**src/rtl/pulse_gen_pkg.sv**
```systemverilog
// Shared definitions for the multi-channel load pulse generator:
// per-channel state encoding and counter sizing.
package pulse_gen_pkg;

   typedef enum logic [1:0] {
      ST_IDLE  = 2'b00,
      ST_DELAY = 2'b01,
      ST_PULSE = 2'b10,
      ST_HOLD  = 2'b11
   } state_e;

   // Wide enough to hold the largest reload value; never wraps.
   function automatic int cnt_width(input int dly, input int pw, input int rpt);
      int m;
      m = 1;
      if (dly > m) m = dly;
      if (pw  > m) m = pw;
      if (rpt > m) m = rpt;
      return $clog2(m + 1);
   endfunction

endpackage

```
**src/rtl/pulse_gen_channel.sv**
```systemverilog
// One trigger-to-load channel: FSM plus reloadable down-counter, with
// registered load/busy and the combinational next-load term for the OR tree.
module pulse_gen_channel
   import pulse_gen_pkg::*;
#(
   parameter int DELAY         = 1,
   parameter int PULSE_WIDTH   = 1,
   parameter int REPEAT_PERIOD = 0,
   parameter int CW            = 1
) (
   input  logic clock,
   input  logic reset_n,
   input  logic trigger,
   output logic load,
   output logic busy,
   output logic load_next
);

   localparam logic [CW-1:0] DLY_RLD = CW'(DELAY - 1);
   localparam logic [CW-1:0] PW_RLD  = CW'(PULSE_WIDTH - 1);
   localparam logic [CW-1:0] RPT_RLD = CW'(REPEAT_PERIOD > 0 ? REPEAT_PERIOD - 1 : 0);
   localparam logic [CW-1:0] ONE     = CW'(1);

   state_e        state_q, state_d;
   logic [CW-1:0] cnt_q, cnt_d;
   logic          load_q, load_d;
   logic          busy_q, busy_d;

   always_comb begin
      state_d = state_q;
      cnt_d   = cnt_q;
      unique case (state_q)
         ST_IDLE: begin
            if (trigger) begin
               state_d = ST_DELAY;
               cnt_d   = DLY_RLD;
            end
         end
         ST_DELAY: begin
            if (cnt_q == '0) begin
               state_d = ST_PULSE;
               cnt_d   = PW_RLD;
            end else begin
               cnt_d = cnt_q - ONE;
            end
         end
         ST_PULSE: begin
            if (cnt_q != '0) begin
               cnt_d = cnt_q - ONE;
            end else if (!trigger) begin
               state_d = ST_IDLE;
               cnt_d   = '0;
            end else begin
               state_d = ST_HOLD;
               cnt_d   = RPT_RLD;
            end
         end
         ST_HOLD: begin
            // Releasing the trigger is the only way back to IDLE.
            if (!trigger) begin
               state_d = ST_IDLE;
               cnt_d   = '0;
            end else if (REPEAT_PERIOD > 0) begin
               if (cnt_q == '0) begin
                  state_d = ST_PULSE;
                  cnt_d   = PW_RLD;
               end else begin
                  cnt_d = cnt_q - ONE;
               end
            end
         end
         default: begin
            state_d = ST_IDLE;
            cnt_d   = '0;
         end
      endcase
      load_d = (state_d == ST_PULSE);
      busy_d = (state_d != ST_IDLE);
   end

   always_ff @(posedge clock) begin
      if (!reset_n) begin
         state_q <= ST_IDLE;
         cnt_q   <= '0;
         load_q  <= 1'b0;
         busy_q  <= 1'b0;
      end else begin
         state_q <= state_d;
         cnt_q   <= cnt_d;
         load_q  <= load_d;
         busy_q  <= busy_d;
      end
   end

   assign load      = load_q;
   assign busy      = busy_q;
   assign load_next = load_d;

endmodule

```
**src/rtl/pulse_gen_multi.sv**
```systemverilog
// Multi-channel load pulse generator: independent channels plus a registered
// any_load built from next-state terms so it lines up with the load bits.
module pulse_gen_multi
   import pulse_gen_pkg::*;
#(
   parameter int CHANNELS      = 4,
   parameter int DELAY         = 1,
   parameter int PULSE_WIDTH   = 1,
   parameter int REPEAT_PERIOD = 0
) (
   input  logic                clock,
   input  logic                reset_n,
   input  logic [CHANNELS-1:0] trigger,
   output logic [CHANNELS-1:0] load,
   output logic [CHANNELS-1:0] busy,
   output logic                any_load
);

   localparam int CW = cnt_width(DELAY, PULSE_WIDTH, REPEAT_PERIOD);

   logic [CHANNELS-1:0] load_next;
   logic                any_load_q, any_load_d;

   for (genvar i = 0; i < CHANNELS; i++) begin : g_ch
      pulse_gen_channel #(
         .DELAY         (DELAY),
         .PULSE_WIDTH   (PULSE_WIDTH),
         .REPEAT_PERIOD (REPEAT_PERIOD),
         .CW            (CW)
      ) u_ch (
         .clock     (clock),
         .reset_n   (reset_n),
         .trigger   (trigger[i]),
         .load      (load[i]),
         .busy      (busy[i]),
         .load_next (load_next[i])
      );
   end

   always_comb begin
      any_load_d = |load_next;
   end

   always_ff @(posedge clock) begin
      if (!reset_n) any_load_q <= 1'b0;
      else          any_load_q <= any_load_d;
   end

   assign any_load = any_load_q;

endmodule

```
**config.mk**
```make
export PLATFORM = asap7
export DESIGN_NAME = pulse_gen_multi
export DESIGN_NICKNAME = d
export VERILOG_FILES = /design/src/rtl/pulse_gen_pkg.sv /design/src/rtl/pulse_gen_channel.sv /design/src/rtl/pulse_gen_multi.sv
export SDC_FILE = /design/constraint.sdc
export NUM_CORES = 1
export LEC_CHECK = 0
export BUFFER_PORTS_ARGS = -buffer_cell BUFx2_ASAP7_75t_R
export CORE_MARGIN = 1.5
export CORE_UTILIZATION = 52
export CORNER = TC
export DETAILED_ROUTE_END_ITERATION = 10
export PLACE_DENSITY = 0.87
export SYNTH_ARGS = -nofsm -noshare
export SYNTH_HDL_FRONTEND = slang
export SYNTH_SLANG_ARGS = --single-unit
```
**constraint.sdc**
```tcl
# times in ps, capacitances in fF
create_clock -name clock -period 151 [get_ports clock]
set_input_delay 22.65 -clock clock [delete_from_list [all_inputs] [get_ports clock]]
set_output_delay 22.65 -clock clock [all_outputs]
set_load 1 [all_outputs]
```
==> out/qor.yml, run 1 <==
endpoint_kind: "output port"
grt_max_degree: 18
worst_ep_arrival_time_ps: 125
port_buffers: 14
setup-violations-final: 0
r2r_slack_ps: 13
clock_skew_ps: 2.941
critPathMaxFanout: 1
clockPowerShare_pct: 27.2
die_h_um: 7.206
dpl.hpwl_um: 92.70
r2r_start: "g_ch[2].u_ch.state_q[0]"
tightest_slew_ps: 55.63
clkLatencyLatePin_ps: 43
hold_violations: 0
p_per_area_nw_per_um2: 22010
pwr-share-comb_pct: 13.4
start_util_pct: 54.63
report.final.slew_viol_count: 0
layout_common_cells: "DFFHQNx1 (17), INVx1 (15), BUFx2 (13)"
drive_gt1_share_pct: 59.76
final_common_cell: "DFFHQNx1"
cts_made_buffers: 3
synthAdderAreaFrac_pct: 0
layout.nets: 89
synthXorXnorAreaFrac_pct: 0
die_w_um: 7.206
drc: 0
power_uw: 243.8
ys_seq_area_share_pct: 53.88
post-route-min-period_ps: 147.5
ir_drop_uv: 6867
grt_first_pass_wirelength_um: 194
clock-sinks: 17
fin_tns_setup_ps: 0
rsz0062_at_grt: "yes"
p_int_uw: 188.1
synth_top_area_share_pct: 53.88
coreArea_um2: 16.84
cp.required_ps: 128
ios: 15
cts-root-buf: "BUFx2"
relSlewSlack_pct: 82.62
swShare_pct: 22.85
worstHoldStart: "reset_n"
place.gp.congestion: 0.4929
criticalPathCategory: "reg2out"
synth_area_leaders: "DFFHQNx1 (54%), AND2x2 (7.6%), INVx1 (7.1%), BUFx2 (6.3%), OA211x2 (5.1%)"
holdCritPathClass: "in2reg"
n_antenna_cell: 0
maxCapViolCount: 0
synthCells: 69
r2r.worst_path.cells: 3
finalNonFillerCells: 112
dieArea_um2: 51.93
ys_ff_latch: 17
cts_buffer_depth: 2
cts_tree: "built"
drtIter0Drc: 17
hold_depth: 2
grt_pass1_vias: 496
hold_path_end: "g_ch[1].u_ch.state_q[1]"
htreeDepth: 1
synth_warnings: 1
p_sw_uw: 55.73
num-fill-cells: 79
design_area_um2: 11.08
netlist-cell-type-count: 12
status: "finished, final reports clean"
totalWireLength_um: 119
globalRouteTotalUtil_pct: 3.081
placed_cell_area_um2: 10.37
synth_comb_area_leader: "compound AO/OA/AOI/OAI gates"
rr_endpoint: "any_load"
rows: 15
avgSynthCellArea_um2: 0.1333
wl_per_cell_um: 1.063
dpl.cell_count: 104
grt.overflow.total: 0
fin_crit_sh_pct: 97.70
syn_to_final_growth_pct: 20.44
synth_area_um2: 9.200
post-route-util_pct: 65.80
yosysTopAreaCell: "DFFHQNx1"
startpoint_type: "flop"
yosys.area_share.simple_pct: 12.04
synth_compound_area_share_pct: 17.75
avgViaCountPerCell: 4.741
fmax_ghz: 6.778
power_frac_seq_pct: 59.4
drtAntennaViolNets: 0
clkSlewWorstSetupHoldPaths_ps: 28
vias: 531
first_pass_iters: 2
synth_fp_nets: 75
p_leak_uw: 0.009624
==> metal layers <==
metal	vias to the layer above	track usage, %	wire, µm
M7	-	0	0
M6	0	0	0
M2	263	5.528	45
M4	12	2.209	9
M1	230	-	-
M5	0	1.582	7
M3	26	5.908	57
==> what timing repair did <==
item | in CTS | in global routing
endpoints found under the hold margin | 0 | 4
hold buffers | 0 | 4
setup buffers | 0 | 0
setup endpoints to repair | 0 | 9
gates resized for setup | 0 | 9
==> flip-flops by register name, indices dropped and copies added (netlist names) <==
signal / count
any_load: 1
g_ch.u_ch.busy: 4
g_ch.u_ch.load: 4
g_ch.u_ch.state_q: 8
==> layout make-up <==
class	instances	area (µm²)	area share, %
Clock buffer	4	0.2916	2.632
Inverter	17	0.7727	6.974
Timing Repair Buffer	18	1.443	13.03
Multi-Input combinational cell	26	2.741	24.74
Sequential cell	17	4.957	44.74
Tap cell	30	0.8748	7.895
==> worst max-delay path, stage by stage, from the launching register on <==
cell and delay, ps:
DFFHQNx1 54, INVx1 10, BUFx3 18
==> logic make-up (layout without fill, tap and decap cells) <==
kind of cell           after synthesis  after routing
flip-flops                          17             17
AND/OR/NAND/NOR                     12             12
AO/OA/AOI/OAI                       14             14
buffers and inverters               26             39
==> synthesized netlist by cell type <==
cell type and n:
DFFHQNx1 17, INVx1 15, AND2x2 8, BUFx2 8, AND3x2 4, AO21x2 4
OA211x2 4, OA21x2 4, INVx2 2, AO22x1 1, BUFx6f 1, OA31x2 1
==> power groups by stage <==
stage,Clock (µW),Combinational [µW],Sequential (µW)
3_5_place_dp,0,29.4,150
4_1_cts,67.1,29.5,145
2_1_floorplan,0,24.2,150
5_1_grt,70.9,34.2,145
3_3_place_gp,0,28.9,150
6_report,66.3,32.7,145
==> worst max path at each step <==
| stage | to | depth (start not counted) | slack [ps] | from |
|---|---|---|---|---|
| detailed placement | any_load | 3 | 14 | g_ch[2].u_ch.state_q[0] |
| global placement | any_load | 3 | 15 | g_ch[2].u_ch.state_q[0] |
| CTS | load[2] | 2 | 1 | g_ch[2].u_ch.load |
| finish | load[2] | 2 | 3 | g_ch[2].u_ch.load |
| floorplan | any_load | 3 | 17 | g_ch[2].u_ch.state_q[0] |
| global route | load[2] | 2 | -3 | g_ch[2].u_ch.load |
==> metrics by stage <==
stage | hold slack, ps | worst slack [ps]
finish | 16.62 | 3.466
detailed placement | 53.04 | 14.37
CTS | 0.9728 | 1.491
global route | 15.17 | -2.803
global placement | 53.04 | 14.91
floorplan | 28.38 | 16.70
No activity file was read; power rests on OpenSTA's default activity.
==> inputs of run 2 (changes only) <==
==> constraint.sdc (replaced) <==
# times in ps, capacitances in fF
create_clock -name clock -period 151 [get_ports clock]
set_input_delay 15.1 -clock clock [delete_from_list [all_inputs] [get_ports clock]]
set_output_delay 15.1 -clock clock [all_outputs]
set_load 1 [all_outputs]
==> run 2 against run 1 <==
Effect of this change:
- via count fell by 1.5%
- utilization is 0.78 points lower
- final area shrank 1.2%
- sequential share of layout area rose by 0.54 points
- sequential cell count stayed put
- clock power is essentially flat
- worst setup slack gained 6.1 ps
- first-iteration DRC count up 59%
- combinational power down 6%
- total power decreased by 0.75%
- largest cell class unchanged
- largest power group unchanged
- highest routed layer unchanged
==> out/qor.yml, run 2 (synthesized netlist as in run 1, its figures left out) <==
avgViaCountPerCell: 4.670  # -1.5%
port_buffers: 14  # unchanged
multiInputGateArea_um2: 2.741  # unchanged
htreeDepth: 1  # unchanged
top_register: "g_ch.u_ch.state_q"
grt_max_degree: 18  # unchanged
critPathMaxFanout: 1  # unchanged
place.gp.congestion: 0.4929  # unchanged
ios: 15  # unchanged
maxCapViolCount: 0  # unchanged
cts-root-buf: "BUFx2"
totalWireLength_um: 119  # unchanged
place_ws_ps: 14.37  # unchanged
post-route-min-period_ps: 141.5  # -6.081 ps
syn_to_final_growth_pct: 19.02
r2r_slack_ps: 13  # about the same
r2r_start: "g_ch[2].u_ch.state_q[0]"
die_h_um: 7.206  # unchanged
drc: 0  # unchanged
first_pass_iters: 4  # +2
rows: 15  # unchanged
cts_buffer_depth: 2  # unchanged
clockPowerShare_pct: 27.4  # +0.2 points
setup_ws_ps: 9.547  # +6.081 ps
start_util_pct: 54.63  # unchanged
drive_gt1_share_pct: 59.76  # unchanged
p_sw_uw: 55.56  # -0.30%
status: "finished, final reports clean"
report.final.slew_viol_count: 0  # unchanged
grt_pass1_vias: 516  # +4.0%
startpoint_type: "flop"
die_w_um: 7.206  # unchanged
ir_drop_uv: 6815  # -0.76%
clock-sinks: 17  # unchanged
clkSlewWorstSetupHoldPaths_ps: 29  # about the same
rr_endpoint: "any_load"
fmax_ghz: 7.069  # +4.3%
p_leak_uw: 0.009209  # -4.3%
largest_reg_flops: 8  # unchanged
setup-violations-final: 0  # unchanged
grt.overflow.total: 0  # unchanged
vias: 523  # -1.5%
dpl.hpwl_um: 92.70  # unchanged
wl_per_cell_um: 1.063  # unchanged
n_antenna_cell: 0  # unchanged
hold_violations: 0  # unchanged
swShare_pct: 22.96  # +0.10 points
layout.nets: 89  # unchanged
clock_skew_ps: 3.228  # +0.2868 ps
r2r.worst_path.cells: 3  # unchanged
p_per_area_nw_per_um2: 22100  # +0.44%
grt_first_pass_wirelength_um: 197  # +1.5%
hold_path_end: "g_ch[0].u_ch.state_q[1]"
hold_depth: 2  # unchanged
globalRouteTotalUtil_pct: 3.109  # +0.028 points
cp.required_ps: 136  # +8 ps
fin_tns_setup_ps: 0  # unchanged
num-fill-cells: 86  # +8.9%
rsz0062_at_grt: "no"
drtIter0Drc: 27  # +10
tightest_slew_ps: 54.08  # -1.547 ps
final_common_cell: "BUFx2"
pwr-share-comb_pct: 12.7  # -0.7 points
drtAntennaViolNets: 0  # unchanged
relSlewSlack_pct: 83.10  # +0.48 points
clkLatencyLatePin_ps: 44  # about the same
p_int_uw: 186.5  # -0.88%
endpoint_kind: "output port"
criticalPathCategory: "reg2out"
coreArea_um2: 16.84  # unchanged
cts_tree: "built"
holdCritPathClass: "in2reg"
worst_ep_arrival_time_ps: 126  # about the same
power_frac_seq_pct: 59.9  # +0.5 points
cts_made_buffers: 3  # unchanged
register_area_um2: 4.957  # unchanged
layout_common_cells: "BUFx2 (22), DFFHQNx1 (17), INVx1 (15)"
dieArea_um2: 51.93  # unchanged
fin_crit_sh_pct: 93.68  # -4.0 points
worstHoldStart: "reset_n"
run 2: cell types whose count changed in the layout (fill, tap and decap cells not counted):
cell,delta
BUFx2,+9
BUFx3,-9
run 2: layout make-up:
class,instances,area share (%)
Tap cell,30,7.989
Timing Repair Buffer,18,11.98
Inverter,17,7.057
Multi-Input combinational cell,26,25.03
Clock buffer,4,2.663
Sequential cell,17,45.27
run 2: what timing repair did:
item,in CTS,in global routing
hold endpoints to repair,4,0
hold buffers,4,0
setup buffers,0,0
gates resized for setup,0,0
run 2: how the worst max path moves through the flow:
stage / startpoint / end / depth (start not counted)
2_1_floorplan: g_ch[2].u_ch.state_q[0] / any_load / 3
6_report: g_ch[2].u_ch.load / load[2] / 2
5_1_grt: g_ch[2].u_ch.load / load[2] / 2
3_5_place_dp: g_ch[2].u_ch.state_q[0] / any_load / 3
3_3_place_gp: g_ch[2].u_ch.state_q[0] / any_load / 3
4_1_cts: g_ch[2].u_ch.load / load[2] / 2
run 2: critical path, stage by stage, from the launching register on:
cell,delay (ps)
DFFHQNx1,54
INVx1,9
BUFx2,19
run 2: per-layer routing:
layer / GRT usage (%) / up-vias / wire [µm]
M1: - / 230 / -
M2: 5.528 / 255 / 46
M3: 6.032 / 28 / 59
M4: 2.046 / 10 / 7
M5: 1.749 / 0 / 6
M6: 0 / 0 / 0
M7: 0 / - / 0
run 2: power groups by stage:
stage / Clock (µW) / Combinational (µW) / Sequential, µW
after floorplan: 0 / 24.2 / 150
after detailed placement: 0 / 29.4 / 150
after global placement: 0 / 28.9 / 150
after CTS: 67.1 / 31.2 / 145
final: 66.3 / 30.9 / 145
after global routing: 70.9 / 32.4 / 145
run 2: metrics by stage:
stage / instances / power, µW / hold slack [ps] / util (%) / instance area (µm²)
final: 112 / 242.0 / 8.262 / 65.02 / 10.95
after global routing: 112 / 248.5 / 7.617 / 65.02 / 10.95
after CTS: 112 / 243.3 / 7.621 / 65.02 / 10.95
after detailed placement: 104 / 179.7 / 45.49 / 61.56 / 10.37
after global placement: 104 / 179.1 / 45.49 / 61.56 / 10.37
after floorplan: 69 / 174.2 / 20.83 / - / 9.200
==> inputs of run 3 (changes only) <==
- RECOVER_POWER: not set -> 50
==> run 3 against run 2 <==
Effect of this change:
- highest routed layer unchanged
- count of clock-buffer cells in the layout did not move
- sequential power is essentially flat
- combinational power is essentially flat
- via count unchanged
- register-to-register slack worse by 3 ps
- critical path depth is the same
- largest cell class unchanged
- critical endpoint unchanged
- critical path type unchanged
- worst setup slack unchanged
- final cell count unchanged
- sequential cell count did not move
==> out/qor.yml, run 3 (synthesized netlist as in run 1, its figures left out) <==
status: "finished, final reports clean"
post-route-util_pct: 64.94  # -0.087 points
layout.nets: 89  # unchanged
dpl.hpwl_um: 92.70  # unchanged
hold_violations: 0  # unchanged
grt_first_pass_wirelength_um: 197  # unchanged
avgViaCountPerCell: 4.670  # unchanged
r2r_start: "g_ch[2].u_ch.state_q[0]"
drive_gt1_share_pct: 58.54  # -1.2 points
p_leak_uw: 0.009175  # -0.36%
layout_common_cells: "BUFx2 (22), DFFHQNx1 (17), INVx1 (16)"
startpoint_type: "flop"
place.gp.congestion: 0.4929  # unchanged
largest_reg_flops: 8  # unchanged
syn_to_final_growth_pct: 18.86
dieArea_um2: 51.93  # unchanged
endpoint_kind: "output port"
clock-sinks: 17  # unchanged
maxCapViolCount: 0  # unchanged
grt_max_degree: 18  # unchanged
setup-violations-final: 0  # unchanged
cts_tree: "built"
cp-startpoint: "g_ch[2].u_ch.load"
clkLatencyLatePin_ps: 44  # about the same
ios: 15  # unchanged
n_antenna_cell: 0  # unchanged
criticalPathCategory: "reg2out"
rows: 15  # unchanged
power_uw: 241.9  # about the same
cts_made_buffers: 3  # unchanged
drc: 0  # unchanged
fin_crit_sh_pct: 93.68  # unchanged
rsz0062_at_grt: "no"
p_per_area_nw_per_um2: 22120  # about the same
num-fill-cells: 87  # +1.2%
final_common_cell: "BUFx2"
critPathMaxFanout: 1  # unchanged
first_pass_iters: 4  # unchanged
cts_buffer_depth: 2  # unchanged
totalWireLength_um: 119  # unchanged
design_area_um2: 10.94  # -0.13%
fmax_ghz: 7.069  # unchanged
htreeDepth: 1  # unchanged
fin_tns_setup_ps: 0  # unchanged
holdCritPathClass: "in2reg"
die_h_um: 7.206  # unchanged
worstHoldStart: "reset_n"
coreArea_um2: 16.84  # unchanged
wl_per_cell_um: 1.063  # unchanged
cp.required_ps: 136  # about the same
top_register: "g_ch.u_ch.state_q"
report.final.slew_viol_count: 0  # unchanged
clock_skew_ps: 3.228  # unchanged
cts-root-buf: "BUFx2"
ctsResizeCount: 0  # unchanged
die_w_um: 7.206  # unchanged
ir_drop_uv: 6814  # about the same
drtAntennaViolNets: 0  # unchanged
relSlewSlack_pct: 83.10  # unchanged
placed_cell_area_um2: 10.37  # unchanged
worst_ep_arrival_time_ps: 126  # about the same
tightest_slew_ps: 54.08  # unchanged
vias: 523  # unchanged
post-route-min-period_ps: 141.5  # unchanged
clkSlewWorstSetupHoldPaths_ps: 29  # about the same
globalRouteTotalUtil_pct: 3.109  # unchanged
port_buffers: 14  # unchanged
start_util_pct: 54.63  # unchanged
grt.overflow.total: 0  # unchanged
drtIter0Drc: 27  # unchanged
grt_pass1_vias: 516  # unchanged
-- run 3: power by group --
part,switching (µW),internal (µW)
Sequential,3.76,141
Combinational,12.5,18.4
Clock,39.2,27.0
-- run 3: per-layer routing --
metal	part of all wire, %	wire length [µm]	global-route usage, %	up-vias
M7	0	0	0	-
M6	0	0	0	0
M5	5.0	6	1.749	0
M2	39	46	5.528	255
M3	50	59	6.032	28
M4	5.9	7	2.046	10
M1	-	-	-	230
-- run 3: final timing paths --
path	to	slack [ps]	cells past startpoint
max	load[2]	10	2
min	g_ch[0].u_ch.state_q[1]	8	2
max reg2reg	any_load	10	3
min reg2reg	g_ch[1].u_ch.load	60	1
-- run 3: timing repair --
| item | 4_1_cts | 5_1_grt |
|---|---|---|
| hold endpoints to repair | 4 | 0 |
| setup buffers | 0 | 0 |
| hold buffers | 4 | 0 |
-- run 3: stage by stage --
stage | instances | hold slack, ps | setup slack, ps
floorplan | 69 | 20.83 | 16.70
global placement | 104 | 45.49 | 14.91
detailed placement | 104 | 45.49 | 14.37
CTS | 112 | 7.621 | 9.041
global route | 112 | 7.617 | 3.744
finish | 112 | 8.262 | 9.547
-- run 3: area by class of cell --
type | count | area (µm²) | share of cell area [%]
tap | 30 | 0.8748 | 8.000
inverter | 17 | 0.7582 | 6.933
timing repair buffer | 18 | 1.312 | 12.00
multi-input combinational | 26 | 2.741 | 25.07
sequential | 17 | 4.957 | 45.33
clock buffer | 4 | 0.2916 | 2.667
-- run 3: worst max-delay path, cell delays in order, from the launching register on --
cell	delay, ps
DFFHQNx1	54
INVx1	9
BUFx2	19
